**config.mk**
```make
export PLATFORM = asap7
export DESIGN_NAME = sync_fifo_param
export DESIGN_NICKNAME = d
export VERILOG_FILES = /design/src/rtl/sync_fifo_param.sv
export SDC_FILE = /design/constraint.sdc
export NUM_CORES = 1
export LEC_CHECK = 0
export BUFFER_PORTS_ARGS = -buffer_cell BUFx2_ASAP7_75t_R
export CORE_MARGIN = 2.5
export CORE_UTILIZATION = 50
export CORNER = TC
export CTS_CLUSTER_SIZE = 12
export DETAILED_ROUTE_END_ITERATION = 12
export GPL_TIMING_DRIVEN = 0
export PLACE_DENSITY = 0.77
export SLEW_MARGIN = 0
export SYNTH_ARGS = -nofsm -noshare
export SYNTH_HDL_FRONTEND = slang
export SYNTH_SLANG_ARGS = --single-unit
export TNS_END_PERCENT = 50
```
**constraint.sdc**
```tcl
# times in ps, capacitances in fF
create_clock -name clk -period 480 [get_ports clk]
set_clock_uncertainty 20 [all_clocks]
set_input_delay 72 -clock clk [delete_from_list [all_inputs] [get_ports clk]]
set_output_delay 72 -clock clk [all_outputs]
set_load 1 [all_outputs]
```
**src/rtl/sync_fifo_param.sv**
```systemverilog
// Single-clock parametrised FIFO with occupancy count, programmable almost
// thresholds, registered error pulses and selectable registered/FWFT read.
module sync_fifo_param #(
  parameter int DATA_WIDTH = 8,
  parameter int DEPTH      = 16,
  parameter int AF_THRESH  = DEPTH - 2,
  parameter int AE_THRESH  = 2,
  parameter int FWFT       = 0
) (
  input  logic                     clk,
  input  logic                     rst,
  input  logic                     wr_en,
  input  logic [DATA_WIDTH-1:0]    wr_data,
  input  logic                     rd_en,
  output logic [DATA_WIDTH-1:0]    rd_data,
  output logic                     full,
  output logic                     empty,
  output logic                     almost_full,
  output logic                     almost_empty,
  output logic [$clog2(DEPTH):0]   count,
  output logic                     overflow,
  output logic                     underflow
);

  localparam int AW = $clog2(DEPTH);
  localparam logic [AW:0] AF_T     = (AW+1)'(AF_THRESH);
  localparam logic [AW:0] AE_T     = (AW+1)'(AE_THRESH);
  localparam logic [AW:0] FULL_XOR = {1'b1, {AW{1'b0}}};

  logic [DATA_WIDTH-1:0] mem [DEPTH];
  logic [AW:0]           wr_ptr_reg, rd_ptr_reg;
  logic                  overflow_reg, underflow_reg;
  logic                  rd_ok, wr_ok;
  logic [AW-1:0]         wr_idx, rd_idx;

  assign wr_idx = wr_ptr_reg[AW-1:0];
  assign rd_idx = rd_ptr_reg[AW-1:0];

  // Status comes only from registered pointers, so it never glitches on inputs.
  assign count        = wr_ptr_reg - rd_ptr_reg;
  assign empty        = (wr_ptr_reg == rd_ptr_reg);
  assign full         = ((wr_ptr_reg ^ rd_ptr_reg) == FULL_XOR);
  assign almost_full  = (count >= AF_T);
  assign almost_empty = (count <= AE_T);

  // A write into a full FIFO is allowed when the same edge frees a slot.
  assign rd_ok = rd_en && !empty;
  assign wr_ok = wr_en && (!full || rd_ok);

  always_ff @(posedge clk or posedge rst) begin
    if (rst) begin
      wr_ptr_reg    <= '0;
      rd_ptr_reg    <= '0;
      overflow_reg  <= 1'b0;
      underflow_reg <= 1'b0;
    end else begin
      if (wr_ok) wr_ptr_reg <= wr_ptr_reg + 1'b1;
      if (rd_ok) rd_ptr_reg <= rd_ptr_reg + 1'b1;
      overflow_reg  <= wr_en && !wr_ok;
      underflow_reg <= rd_en && empty;
    end
  end

  assign overflow  = overflow_reg;
  assign underflow = underflow_reg;

  // Storage needs no reset: stale words are never observable.
  always_ff @(posedge clk) begin
    if (wr_ok) mem[wr_idx] <= wr_data;
  end

  generate
    if (FWFT != 0) begin : g_fwft
      assign rd_data = empty ? '0 : mem[rd_idx];
    end else begin : g_reg_read
      logic [DATA_WIDTH-1:0] rd_data_reg;
      always_ff @(posedge clk or posedge rst) begin
        if (rst)        rd_data_reg <= '0;
        else if (rd_ok) rd_data_reg <= mem[rd_idx];
      end
      assign rd_data = rd_data_reg;
    end
  endgenerate

endmodule
```
**asap7_excerpts/config.mk**
```make
# From asap7/config.mk (excerpt)
# The design's config.mk overrides what is set with ?=.
export DONT_USE_CELLS          = *x1p*_ASAP7* *xp*_ASAP7*
export DONT_USE_CELLS          += SDF* ICG*
export IO_PLACER_H             ?= M4
export IO_PLACER_V             ?= M5
export MIN_ROUTING_LAYER       ?= M2
export MIN_CLK_ROUTING_LAYER   ?= M4
export MAX_ROUTING_LAYER       ?= M7
```
**asap7_excerpts/tech.lef**
```lef
# From asap7/lef/asap7_tech_1x_201209.lef (excerpt)
LAYER M2
  TYPE ROUTING ;
  DIRECTION HORIZONTAL ;
  WIDTH 0.018 ;
  PITCH 0.045 0.036 ;
END M2
LAYER M3
  TYPE ROUTING ;
  DIRECTION VERTICAL ;
  PITCH 0.036 ;
  WIDTH 0.018 ;
END M3
LAYER M4
  TYPE ROUTING ;
  DIRECTION HORIZONTAL ;
  PITCH 0.048 ;
  WIDTH 0.024 ;
END M4
LAYER M5
  TYPE ROUTING ;
  DIRECTION VERTICAL ;
  PITCH 0.048 ;
  WIDTH 0.024 ;
END M5
LAYER M6
  TYPE ROUTING ;
  DIRECTION HORIZONTAL ;
  PITCH 0.064 ;
  WIDTH 0.032 ;
END M6
LAYER M7
  TYPE ROUTING ;
  DIRECTION VERTICAL ;
  PITCH 0.064 ;
  WIDTH 0.032 ;
  TYPE ROUTING ;
  DIRECTION VERTICAL ;
END M7
# From asap7/lef/asap7sc7p5t_28_R_1x_220121a.lef (excerpt)
SITE asap7sc7p5t
  CLASS CORE ;
  SIZE 0.054 BY 0.270 ;
END asap7sc7p5t
```
**asap7_excerpts/setRC.tcl**
```tcl
# From asap7/setRC.tcl (excerpt)
# kohm/um and fF/um, for estimates until the routed wires are extracted.
set_layer_rc -layer M2 -resistance 4.62311E-02 -capacitance 1.84542E-01
set_layer_rc -layer M3 -resistance 3.63251E-02 -capacitance 1.53955E-01
set_layer_rc -layer M4 -resistance 2.03083E-02 -capacitance 1.89434E-01
set_layer_rc -layer M5 -resistance 1.93005E-02 -capacitance 1.71593E-01
set_layer_rc -layer M6 -resistance 1.18619E-02 -capacitance 1.76146E-01
set_layer_rc -layer M7 -resistance 1.25311E-02 -capacitance 1.47030E-01
set_wire_rc -signal -resistance 3.23151E-02 -capacitance 1.73323E-01
set_wire_rc -clock -resistance 5.13971E-02 -capacitance 1.44549E-01
```
**asap7_excerpts/cells.lib**
```liberty
/* Excerpt of the cell library that the flow read, with its values unchanged. It holds, for a
   selection of cell families, the type with the most instances after synthesis of run 1. It also
   covers part of the worst setup path after layout of run 1. Some of that path's arcs have their
   delay table, in full. Where several tables fit an arc's edges, the slowest sets its delay; tables
   that set no delay on this path are left out. All files have the units and conditions of the
   first. Other cells, attributes and tables are omitted. */
/* asap7/lib/NLDM/asap7sc7p5t_INVBUF_RVT_TT_nldm_220122.lib.gz */
library (asap7sc7p5t_INVBUF_RVT_TT_nldm_211120) {
  delay_model : table_lookup;
  capacitive_load_unit (1,ff);
  leakage_power_unit : "1pW";
  time_unit : "1ps";
  voltage_unit : "1V";
  nom_temperature : 25;
  nom_voltage : 0.7;
  operating_conditions (PVT_0P7V_25C) {
    process : 1;
    temperature : 25;
    voltage : 0.7;
  }
  lu_table_template (delay_template_7x7_x1) {
    variable_1 : input_net_transition;
    variable_2 : total_output_net_capacitance;
  }
  cell (BUFx2_ASAP7_75t_R) {
    area : 0.0729;
    pin (Y) {
      direction : output;
      function : "A";
      timing () {
        related_pin : "A";
        timing_sense : positive_unate;
        timing_type : combinational;
        cell_fall (delay_template_7x7_x1) {
          index_1 ("5, 10, 20, 40, 80, 160, 320");
          index_2 ("1.44, 2.88, 5.76, 11.52, 23.04, 46.08, 92.16");
          values ( \
            "18.469, 21.5177, 26.7805, 36.4587, 55.2937, 92.8053, 167.651", \
            "20.1543, 23.2247, 28.4881, 38.1668, 57.0363, 94.5265, 169.396", \
            "23.8343, 26.8191, 32.0155, 41.7962, 60.6564, 98.2173, 173.081", \
            "30.2713, 33.4216, 38.7057, 48.4234, 67.1997, 104.667, 179.54", \
            "39.1506, 42.5447, 48.1008, 57.9234, 76.8625, 114.324, 189.127", \
            "51.4428, 55.2048, 61.1634, 71.2342, 90.1515, 127.804, 202.553", \
            "67.8243, 72.1925, 78.8022, 89.4095, 108.375, 145.638, 220.33" \
          );
        }
      }
    }
    pin (A) {
      direction : input;
      capacitance : 0.534279;
    }
  }
  cell (INVx1_ASAP7_75t_R) {
    area : 0.04374;
    pin (Y) {
      direction : output;
      function : "!A";
      timing () {
        related_pin : "A";
        timing_sense : negative_unate;
        timing_type : combinational;
        cell_rise (delay_template_7x7_x1) {
          index_1 ("5, 10, 20, 40, 80, 160, 320");
          index_2 ("0.72, 1.44, 2.88, 5.76, 11.52, 23.04, 46.08");
          values ( \
            "6.90715, 9.84125, 15.5755, 26.9756, 49.6911, 95.0852, 185.841", \
            "8.69936, 11.6159, 17.3129, 28.738, 51.4415, 96.774, 187.526", \
            "11.5932, 15.2686, 21.1646, 32.4575, 55.0418, 100.506, 191.151", \
            "15.6899, 20.6986, 28.2361, 39.9619, 62.513, 107.798, 198.791", \
            "21.0838, 28.1233, 38.7407, 54.3196, 77.9532, 123.03, 213.516", \
            "28.5652, 38.3047, 53.061, 74.7708, 106.1, 154.007, 243.749", \
            "38.8422, 52.0426, 72.259, 102.852, 146.785, 210.057, 305.864" \
          );
        }
      }
    }
    pin (A) {
      direction : input;
      capacitance : 0.619928;
    }
  }
}
/* asap7/lib/NLDM/asap7sc7p5t_OA_RVT_TT_nldm_211120.lib.gz */
library (asap7sc7p5t_OA_RVT_TT_nldm_211120) {
  cell (OA21x2_ASAP7_75t_R) {
    area : 0.10206;
    leakage_power () {
      value : 177.822;
    }
    pin (Y) {
      direction : output;
      function : "(A1 * B) + (A2 * B)";
    }
    pin (A1) {
      direction : input;
      capacitance : 0.554684;
    }
    pin (A2) {
      direction : input;
      capacitance : 0.584891;
    }
    pin (B) {
      direction : input;
      capacitance : 0.572654;
    }
  }
}
/* asap7/lib/NLDM/asap7sc7p5t_SEQ_RVT_TT_nldm_220123.lib */
library (asap7sc7p5t_SEQ_RVT_TT_nldm_220123) {
  cell (DFFHQNx1_ASAP7_75t_R) {
    area : 0.2916;
    leakage_power () {
      value : 229.737;
    }
    pin (QN) {
      direction : output;
      function : "IQN";
    }
    pin (CLK) {
      direction : input;
      capacitance : 0.474736;
    }
    pin (D) {
      direction : input;
      capacitance : 0.558822;
    }
    ff (IQN,IQNN) {
      clocked_on : "CLK";
      next_state : "!D";
    }
  }
}
/* asap7/lib/NLDM/asap7sc7p5t_SIMPLE_RVT_TT_nldm_211120.lib.gz */
library (asap7sc7p5t_SIMPLE_RVT_TT_nldm_211120) {
  lu_table_template (delay_template_7x7_x1) {
    variable_1 : input_net_transition;
    variable_2 : total_output_net_capacitance;
  }
  cell (AND2x2_ASAP7_75t_R) {
    area : 0.08748;
    leakage_power () {
      value : 149.786;
    }
    pin (Y) {
      direction : output;
      function : "(A * B)";
    }
    pin (A) {
      direction : input;
      capacitance : 0.483326;
    }
    pin (B) {
      direction : input;
      capacitance : 0.526322;
    }
  }
  cell (NAND2x1_ASAP7_75t_R) {
    area : 0.08748;
    leakage_power () {
      value : 91.2355;
    }
    pin (Y) {
      direction : output;
      function : "(!A) + (!B)";
    }
    pin (A) {
      direction : input;
      capacitance : 0.990183;
    }
    pin (B) {
      direction : input;
      capacitance : 0.990331;
    }
  }
  cell (XNOR2x2_ASAP7_75t_R) {
    area : 0.16038;
    pin (Y) {
      direction : output;
      function : "(A * B) + (!A * !B)";
      timing () {
        related_pin : "B";
        timing_sense : negative_unate;
        timing_type : combinational;
        when : "!A";
        cell_fall (delay_template_7x7_x1) {
          index_1 ("5, 10, 20, 40, 80, 160, 320");
          index_2 ("1.44, 2.88, 5.76, 11.52, 23.04, 46.08, 92.16");
          values ( \
            "34.1295, 37.7838, 43.7251, 54.0229, 73.1925, 110.789, 185.707", \
            "35.6131, 39.2336, 45.1802, 55.4651, 74.6497, 112.252, 187.178", \
            "38.2382, 41.883, 47.8217, 58.1077, 77.2829, 114.908, 189.825", \
            "42.1618, 45.8018, 51.7357, 62.0223, 81.1895, 118.785, 193.701", \
            "47.7911, 51.4048, 57.3205, 67.564, 86.7248, 124.338, 199.27", \
            "55.7011, 59.3283, 65.2642, 75.5284, 94.6766, 132.29, 207.137", \
            "66.5066, 70.1011, 76.0546, 86.3914, 105.582, 143.169, 218.006" \
          );
        }
      }
    }
    pin (A) {
      direction : input;
      capacitance : 0.972655;
    }
    pin (B) {
      direction : input;
      capacitance : 0.940348;
    }
  }
}
```
---- Yosys cells after proc, flatten, opt, wreduce, memory -nomap -nowiden ----
Memory sizes are Yosys's and may differ from the RTL's. A register that Yosys moved wholly into a read port is not among the register bits.
Cells that the tools add are included.
word-level totals
  memories ................................ 1
  bits of input ports ..................... 12
  bits in writable memories ............... 128
  logic and storage cells ................. 23
  output and inout port bits .............. 19
  register bits ........................... 12
memory list
  memory  depth  bits a word  read ports  clocked after Yosys merged registers in  write ports  RTL line  text
  mem     16     8            1           1                                        1            30        logic [DATA_WIDTH-1:0] mem [DEPTH];
cells by class
  order comparisons ....................... 2
  bitwise logic cells ..................... 1
  add/subtract/negate cells ............... 3
  eq/ne operators ......................... 2
  reduce and logical (&&, ||, !) cells .... 8
  muxes and demuxes ....................... 2
operators by type and width
  operator                                                         count
  adder 5 x 1 -> 5 bit (second input constant)                     2
  == test 5 bit                                                    1
  == test 5 bit (second input constant)                            1
  >= comparator 5 x 4 -> 1 bit (second input constant)             1
  less-or-equal comparator 5 x 2 -> 1 bit (second input constant)  1
  subtractor 5 bit                                                 1
  XOR 5 bit                                                        1
  logical AND 1 bit                                                4
  zero test 1 bit                                                  3
  two-way mux 1 bit                                                2
  logical OR 1 bit                                                 1

---- Longest topological paths before layout ----
Gate-level depths: netlist of run 1.
  depth after elaboration ................. 7
  gate-level depth with buffers ........... 11
  mapped depth without buffers ............ 7

---- Least setup slack after synthesis of run 1 ----
Ideal clock, no wire load.
  path type ............................... reg-to-output
  start ................................... reg rd_ptr_reg[0]
  end ..................................... out almost_full
  data arrival time ....................... 268.3 ps
  required time ........................... 388.0 ps
  buffers on the path ..................... 0
  stages on the path, launching flop included .. 8
  slack ................................... 119.7 ps
  cell sequence ........................... DFFASRHQNx1 > INVx1 > NAND2x1 > FAx1 > MAJx2 > MAJx3 > XNOR2x2 > AO21x1
on the way
  longest elaborated chain between the ends .. 2
ends and longest elaborated chain
  element                       RTL line  text
  start, declared               31        logic [AW:0] wr_ptr_reg, rd_ptr_reg;
  start signal, assigned        58        if (rd_ok) rd_ptr_reg <= rd_ptr_reg + 1'b1;
  subtractor 5 bit              40        assign count = wr_ptr_reg - rd_ptr_reg;
  via count[4]                  20        output logic [$clog2(DEPTH):0] count,
  >= comparator 5 x 4 -> 1 bit  43        assign almost_full = (count >= AF_T);
  end, declared                 18        output logic almost_full,
The timed path passes the listed nets, and every way through them passes these cells.

---- Worst setup path in the final report of run 1 ----
  start ................................... reg rd_ptr_reg[0]
  end ..................................... out almost_full
on the way
  longest elaborated chain between the ends .. 2
ends and longest elaborated chain
  element                       RTL line
  subtractor 5 bit              40
  >= comparator 5 x 4 -> 1 bit  43
No other way between the ends.

---- The excerpt's cells in the synthesized netlist of run 1 ----
cells by type
  cell                           count  area (µm²)
  NAND2x1                        133    11.635
  DFFHQNx1                       128    37.325
  OA21x2                         128    13.064
  AND2x2                         59     5.161
  BUFx2                          28     2.041
  INVx1                          20     0.875
  XNOR2x2                        9      1.443
  types not in the excerpt (28)  238    32.368
  all cells                      743    103.912

---- Worst setup path after layout of run 1, arc by arc ----
With extracted wires. A load is pins plus wire; the timer also models wire resistance, so a delay can differ from the table's value at that load.
start of the path
  path type ............................... reg-to-output
  launch clock arrival .................... 85.0 ps
arc by arc
  cell         timing arc  transitions  wire delay to the input (ps)  input slew (ps)  fanout  output load (fF)  cell delay (ps)
  DFFASRHQNx1  CLK->QN     rise->fall   0.0                           15.9             2       1.84              64.3
  INVx1        A->Y        fall->rise   0.3                           31.3             3       2.30              22.4
  NAND2x1      A->Y        rise->fall   0.1                           27.8             2       2.82              18.8
  FAx1         CI->CON     fall->rise   0.3                           27.6             2       2.18              37.3
  MAJx2        C->Y        rise->rise   0.2                           59.9             1       1.14              33.5
  MAJx3        C->Y        rise->rise   0.1                           12.8             1       1.20              27.0
  XNOR2x2      B->Y        rise->fall   0.1                           12.1             3       2.87              39.7
  AO21x1       B->Y        fall->fall   0.2                           17.1             1       0.55              23.2
  BUFx2        A->Y        fall->fall   0.0                           8.7              1       1.42              19.6
end of the path
  data arrival time ....................... 372.0 ps
  required time ........................... 388.0 ps
  slack ................................... 16.0 ps

==> flow_summary.toml, run 1 <==
[run_status]
status = "completed"

[timing]
rsz0062_at_grt = "no"
min_period_over_period_pct = 96.7
setup_tns_ps = 0
final-hold-violation-count = 0
setup_viol_count_final = 0
slew-limit-headroom_pct = 49.0
tightest_slew_ps = 163
slew_viol_final = 0
period_minus_slack_ps = 464
max_freq_ghz = 2.16

[worst_hold_path]
hp-class = "primary input to async pin"

[clock_tree]
root_buffer = "BUFx4"
clkSinkCount = 148
cts_tree = "done"
clockBufferDepth = 2
cts_buffers = 17
clkTransAtPathRegs_ps = 16
h-tree-depth = 4
clock_latency_ps = 88

[logic_synthesis]
yosysSeqAreaShare_pct = 43.2
synth_cells = 743
mappedNetlistArea_um2 = 104
syn_area_per_cell_um2 = 0.140
ys_seq_elements = 148
synth_top_cell_area_share_pct = 35.9
synthFlopType = "DFFHQNx1"
yosys.area.top_type = "DFFHQNx1"
synth_cell_types = 35
async_flop_share_pct = 13.5
synth.area.top_cells = "DFFHQNx1, OA21x2, NAND2x1, DFFASRHQNx1, AND2x2"
synth_warnings = 1

[floorplan]
die_w_um = 19.4
io-pin-count = 31
die_h_um = 19.4
initial_core_util_pct = 51.5
die-area_um2 = 377
coreArea_um2 = 202
num_rows = 52

[routing]
wl_per_cell_um = 2.37
drc = 0
firstDrtPassIters = 4
antenna_left = 0
drt_first_iter_violations = 149
drt-total-wl_mm = 2.23
vias_per_cell = 7.30
vias = 6874

[critical_path]
crit_path_top_delay_cell = "DFFASRHQNx1"
path_cells = "INVx1 > NAND2x1 > FAx1 > MAJx2 > MAJx3 > XNOR2x2 > AO21x1 > BUFx2"
critPathKind = "flip-flop to output port"
cp.required_ps = 388
cpPeakStageDelay_ps = 64
startpoint_type = "flip-flop"
cp-end-kind = "output port"
cp.arrival_ps = 372
path_max_fanout = 3

[finish]
drive_gt1_share_pct = 45.6
largest_reg_flops = 128
diodes = 0
layout_commonest_cell = "NAND2x1"
utilization_pct = 57.6
nNetsFinal = 837
layout_common_cells = "NAND2x1, OA21x2, DFFHQNx1"
area_delta_synth_final_pct = 11.8

[power_and_ir_drop]
power.leakage_nw = 103
vdd_drop_max_v = 0.00585
p_per_area_mw_per_mm2 = 18700
total_power_mw = 2.17

[global_route]
grt_first_pass_wirelength_mm = 3.44
first_global_vias = 6446
gr-total-overflow = 0
track_usage_pct = 7.09
grt_max_degree = 21

[placed_design]
portBuffers = 30
place_hpwl_mm = 1.64
gp_congestion = 0.589

[flow_run]
cap_violations = 0
## metrics by stage
stage | hold slack (ps) | worst slack, ps | instance area (µm²) | std cells
2_1_floorplan | 36.0 | 120 | 105 | 762
3_3_place_gp | 38.1 | 85.2 | 110 | 896
3_5_place_dp | 38.6 | 83.8 | 110 | 896
4_1_cts | 0.0287 | 9.80 | 115 | 931
5_1_grt | 6.44 | 2.22 | 116 | 941
6_report | 4.20 | 16.0 | 116 | 941
## what timing repair did
action                     4_1_cts  5_1_grt
pin swaps                        0        0
resized for setup                0        1
setup buffers                    1        0
hold endpoints to repair         2       50
setup endpoints to repair        2        1
hold buffers                     2       10
## cell usage after synthesis, types with 2 or more instances
cell type and count:
XNOR2x1 2, OA211x2 17, XNOR2x2 9, XOR2x2 6, AOI21x1 8, INVx1 20
OA21x2 128, OR4x1 10, AO22x1 20, DFFASRHQNx1 20, AO21x1 58, BUFx3 13
AND2x2 59, DFFHQNx1 128, OAI21x1 2, NOR2x1 5, AO221x1 7, MAJx2 3
BUFx2 28, OR2x2 13, AND3x1 3, BUFx6f 15, OR3x1 18, BUFx12f 8
NAND2x1 133
## power by group
part	switching, mW	total, mW	internal [mW]
clock	0.149	0.337	0.189
sequential	0.123	0.799	0.676
combinational	0.448	1.03	0.586
## critical path: cells and delay by family, from the launching register on
kind            cells  cell delay, ps
xor+xnor            1              40
flops               1              64
simple gates        1              19
fa+ha+maj           3              98
compound gates      1              23
buf+inv             2              42
## metal layers
metal  vias up  routed length, µm  track usage, %  share of wire, %
M5           0                 28            1.41               1.3
M4          32                209            2.18               9.4
M2        3854                873            16.0                39
M1        2632                  -               -                 -
M6           0                  0               0                 0
M3         356               1110            14.6                50
M7           -                  0               0                 0
## final timing paths
kind | start | slack, ps | endpoint | depth (start not counted)
hold reg to reg | rd_data[0]$_DFFE_PP0P_ | 38 | rd_data[0]$_DFFE_PP0P_ | 1
setup reg to reg | rd_ptr_reg[1]$_DFFE_PP0P_ | 84 | mem[0][5]$_DFFE_PP_ | 11
min in group clk | wr_data[7] | 17 | mem[4][7]$_DFFE_PP_ | 3
setup / recovery | rd_ptr_reg[0]$_DFFE_PP0P_ | 16 | almost_full | 8
max in group asynchronous | rst | 400 | rd_data[5]$_DFFE_PP0P_ | 2
hold / removal | rst | 4 | rd_ptr_reg[4]$_DFFE_PP0P_ | 2
## area by class of cell
| class | instances | area (µm²) |
|---|---|---|
| fillers | 992 | 85.5 |
| flip-flops and latches | 148 | 44.9 |
| clock buffers | 23 | 4.24 |
| plain buffers | 66 | 7.68 |
| clock inverters | 9 | 1.01 |
| well taps | 104 | 3.03 |
| repair buffers | 43 | 3.15 |
| tie cells | 20 | 0.875 |
| inverters | 21 | 0.948 |
| multi-input cells | 507 | 50.3 |
## logic make-up after synthesis
family | synth area share (%)
adders and majority gates | 0.716
and+or+nand+nor | 21.1
DFF | 43.2
other | 0.0421
AOI/OAI and AO/OA | 24.0
buffers and inverters | 8.29
xor gates and xnor gates | 2.65
No activity file was read; power rests on OpenSTA's default activity.
==> run 2, diff against run 1 <==
MAX_ROUTING_LAYER = M5   (was unset)
==> run 2 against run 1 <==
Die area stayed put. Flip-flop and latch count stayed put. Global-route usage is 2.1 points higher. Highest routed layer unchanged.
==> flow_summary.toml, run 2 (synthesis gave the netlist of run 1 again) <==
[critical_path]
cp.required_ps = 388
startpoint_type = "flip-flop"
path_cells = "INVx1 > NAND2x1 > FAx1 > MAJx2 > MAJx3 > XNOR2x2 > AO21x1 > BUFx2"
cpPeakStageDelay_ps = 65
path_buf_inv = 2
r2r_end = "mem[0][5]$_DFFE_PP_"
crit_path_top_delay_cell = "DFFASRHQNx1"
r2r-start = "rd_ptr_reg[1]$_DFFE_PP0P_"
cp.arrival_ps = 373
worstRegToRegCells = 11
crit_family = "adder cells"
path_max_fanout = 3
critPathKind = "flip-flop to output port"
cp-end-kind = "output port"
r2r_slack_ps = 89

[timing]
min_period_over_period_pct = 96.8
setup_tns_ps = 0
slew-limit-headroom_pct = 49.2
period_minus_slack_ps = 465
tightest_slew_ps = 163
slew_viol_final = 0
rsz0062_at_grt = "no"
final-hold-violation-count = 0
max_freq_ghz = 2.15
hold_ws_ps = 2.18
setup_viol_count_final = 0

[clock_tree]
cts_buffers = 17
clkTransAtPathRegs_ps = 17
clkSinkCount = 148
clockBufferDepth = 2
clock_latency_ps = 90
h-tree-depth = 4
cts_tree = "done"
root_buffer = "BUFx4"

[power_and_ir_drop]
p_per_area_mw_per_mm2 = 18700
power.leakage_nw = 103
total_power_mw = 2.17
vdd_drop_max_v = 0.00585

[floorplan]
die_w_um = 19.4
io-pin-count = 31
num_rows = 52
die-area_um2 = 377
die_h_um = 19.4
initial_core_util_pct = 51.5
coreArea_um2 = 202

[global_route]
gr-total-overflow = 0
first_global_vias = 6461
grt_first_pass_wirelength_mm = 3.44
track_usage_pct = 9.21
grt_max_degree = 21

[routing]
wl_per_cell_um = 2.35
antenna_left = 0
drt_first_iter_violations = 190
drt-total-wl_mm = 2.22
drc = 0
firstDrtPassIters = 3
vias = 6827
vias_per_cell = 7.26

[finish]
largest_reg_flops = 128
diodes = 0
drive_gt1_share_pct = 45.6
layout_common_cells = "NAND2x1, OA21x2, DFFHQNx1"
area_delta_synth_final_pct = 11.8
layout_commonest_cell = "NAND2x1"
nNetsFinal = 837

[run_status]
status = "completed"

[worst_hold_path]
hp-class = "primary input to async pin"

[flow_run]
cap_violations = 0

[placed_design]
place_hpwl_mm = 1.64
portBuffers = 30
gp_congestion = 0.644
-- run 2: cell counts in the layout (fill, tap and decap cells not counted) --
Identical to the previous run, type by type.
-- run 2: power by group --
| group | switching (mW) | total [mW] | leakage, nW | internal (mW) |
|---|---|---|---|---|
| Clock | 0.150 | 0.338 | 7.16 | 0.189 |
| Sequential | 0.123 | 0.798 | 32.6 | 0.676 |
| Combinational | 0.448 | 1.03 | 63.5 | 0.586 |
-- run 2: worst max-delay path by stage --
stage          slack [ps]          end                      start  cells past startpoint
2_1_floorplan         120  almost_full  rd_ptr_reg[0]$_DFFE_PP0P_                      7
3_3_place_gp           85  almost_full  rd_ptr_reg[0]$_DFFE_PP0P_                      8
3_5_place_dp           84  almost_full  rd_ptr_reg[0]$_DFFE_PP0P_                      8
4_1_cts                10  almost_full  rd_ptr_reg[3]$_DFFE_PP0P_                      6
5_1_grt                 2  almost_full  wr_ptr_reg[1]$_DFFE_PP0P_                      8
6_report               15  almost_full  rd_ptr_reg[0]$_DFFE_PP0P_                      8
-- run 2: timing repair --
action                                  CTS  global route
hold buffers                              3             9
endpoints found under the setup margin    2             1
gates resized for setup                   0             1
endpoints found under the hold margin     3            37
setup buffers                             1             0
-- run 2: layout make-up --
type	count	area, µm²
buffer	66	7.68
clock buffer	23	4.24
timing repair buffer	43	3.15
fill	992	85.5
sequential	148	44.9
tap	104	3.03
multi-input combinational	507	50.3
inverter	21	0.948
clock inverter	9	1.01
tie	20	0.875
-- run 2: through the flow --
stage               setup slack (ps)  cells  util (%)  area, µm²
detailed placement              83.7    896      54.5        110
global route                    2.37    941      57.6        116
global placement                85.1    896      54.5        110
finish                          15.4    941      57.6        116
CTS                             9.69    932      57.3        116
floorplan                        120    762         -        105
-- run 2: per-layer routing --
metal  routed length, µm  vias to the layer above  track usage [%]
M7                     0                        -                -
M2                   870                     3832             16.1
M4                   215                       28             2.31
M5                    29                        0             1.28
M6                     0                        0                -
M3                  1100                      334             14.5
M1                     -                     2633                -
-- run 2: worst reg2reg max path, stage delays in order, from the launching register on --
cell         delay (ps)
DFFASRHQNx1          74
BUFx6f               32
XNOR2x1              27
AND5x2               33
AO21x1               26
BUFx6f               24
BUFx12f              23
OR3x1                33
BUFx6f               26
BUFx12f              26
NAND2x1              12
OA21x2               23
==> run 3, diff against run 2 <==
CORE_ASPECT_RATIO = 1.1   (was unset)
==> run 3 against run 2 <==
Flip-flop and latch count is the same. Critical path depth is the same. Sequential share of layout area grew 0.18 points. Setup slack gained 3.3 ps. Register-to-register slack gained 8 ps. Clock power shrank 6.2%. Sequential power is essentially flat. Largest cell class unchanged. Highest routed layer unchanged.
==> flow_summary.toml, run 3 (synthesis gave the netlist of run 1 again) <==
[power_and_ir_drop]
internal_power_mw = 1.44
netSwitchingPower_uw = 707
vdd_drop_max_v = 0.00604
p_per_area_mw_per_mm2 = 18600
power.leakage_nw = 102
clkPwrFrac_pct = 14.8
p_seq_share_pct = 37.3
swShare_pct = 33.0
combPwrFrac_pct = 47.9

[clock_tree]
cts_buffers = 17
clkTransAtPathRegs_ps = 16
clkSinkCount = 148
h-tree-depth = 4
root_buffer = "BUFx4"
clock_latency_ps = 85
cts_tree = "done"
clockBufferDepth = 2
cts.repair.resized = 0

[critical_path]
cp-end-kind = "output port"
cp.arrival_ps = 369
r2r-start = "wr_ptr_reg[2]$_DFFE_PP0P_"
cpPeakStageDelay_ps = 58
r2r_end = "mem[9][7]$_DFFE_PP_"
crit_start = "wr_ptr_reg[1]$_DFFE_PP0P_"
critPathKind = "flip-flop to output port"
crit_family = "adder cells"
r2r_slack_ps = 97
path_max_fanout = 9
cp.required_ps = 388
crit_path_top_delay_cell = "DFFASRHQNx1"
path_cells = "BUFx4f > INVx2 > FAx1 > MAJx2 > MAJx3 > XNOR2x2 > AO21x1 > BUFx2"
path_buf_inv = 3
worstRegToRegCells = 10
startpoint_type = "flip-flop"
cp.depth = 8

[timing]
max_freq_ghz = 2.17
setup_viol_count_final = 0
final-hold-violation-count = 0
period_minus_slack_ps = 461
min_period_over_period_pct = 96.1
setup_tns_ps = 0
hold_ws_ps = 4.61
rsz0062_at_grt = "no"
slew-limit-headroom_pct = 47.6
tightest_slew_ps = 168
slew_viol_final = 0

[placed_design]
portBuffers = 30
gp_congestion = 0.660
place_hpwl_mm = 1.65
place_area_um2 = 110

[floorplan]
coreArea_um2 = 203
initial_core_util_pct = 51.2
die-area_um2 = 377
die_w_um = 18.7
num_rows = 55
io-pin-count = 31
die_h_um = 20.1

[finish]
diodes = 0
largest_reg_flops = 128
area_delta_synth_final_pct = 11.3
utilization_pct = 57.0
design_area_um2 = 116
nNetsFinal = 835
layout_common_cells = "NAND2x1, OA21x2, DFFHQNx1"
layout_commonest_cell = "NAND2x1"
fillers = 1005
drive_gt1_share_pct = 45.4

[worst_hold_path]
hp-start = "wr_data[0]"
hp-class = "primary input to flip-flop"
hold-path-cell-count = 2
min_to = "mem[8][0]$_DFFE_PP_"

[run_status]
status = "completed"

[routing]
wl_m4_um = 227
drc = 0
firstDrtPassIters = 4
wl_m3_mm = 1.10
vias = 6924
wl_m2_um = 860
drt-total-wl_mm = 2.22
antenna_left = 0
wl_per_cell_um = 2.34
drt_first_iter_violations = 160
vias_per_cell = 7.33

[global_route]
grt_max_degree = 21
track_usage_pct = 9.21
grt_first_pass_wirelength_mm = 3.40
gr-total-overflow = 0
first_global_vias = 6287

[flow_run]
cap_violations = 0
[run 3: power groups by stage]
stage | clock network (mW) | registers [mW] | logic (mW)
global route | 0.330 | 0.811 | 1.07
CTS | 0.317 | 0.801 | 1.03
global placement | 0 | 0.810 | 1.00
finish | 0.317 | 0.801 | 1.03
floorplan | 0 | 0.796 | 0.863
detailed placement | 0 | 0.814 | 1.02
[run 3: routing by layer]
layer / global-route usage (%) / share of wire (%)
M2: 16.4 / 39
M3: 14.5 / 49
M4: 2.23 / 10
M5: 1.13 / 1.4
M6: - / 0
M7: - / 0
[run 3: metrics by stage]
step,std cells,total power [mW],worst slack (ps)
after floorplan,762,1.66,120
after global placement,902,1.81,85.1
after detailed placement,902,1.83,81.8
after CTS,938,2.14,16.0
after global routing,945,2.21,2.55
final,945,2.15,18.7
[run 3: final cells by class]
class	instances	area (µm²)	share of cell area, %
Timing Repair Buffer	41	3.00	2.60
Multi-Input combinational cell	507	50.3	43.5
Inverter	21	0.933	0.807
Sequential cell	148	44.9	38.8
Clock buffer	24	4.10	3.54
Buffer	66	7.68	6.64
Tie cell	20	0.875	0.756
Tap cell	110	3.21	2.77
Clock inverter	8	0.612	0.529
[run 3: what timing repair did]
action / in CTS / in global routing
hold buffers: 3 / 7
hold endpoints to repair: 2 / 29
setup endpoints to repair: 2 / 0
setup buffers: 1 / 0
[run 3: worst max path at each step]
stage | slack (ps) | end
after floorplan | 120 | almost_full
after global placement | 85 | almost_full
after detailed placement | 82 | almost_full
after CTS | 16 | almost_full
after global routing | 3 | almost_full
final | 19 | almost_full
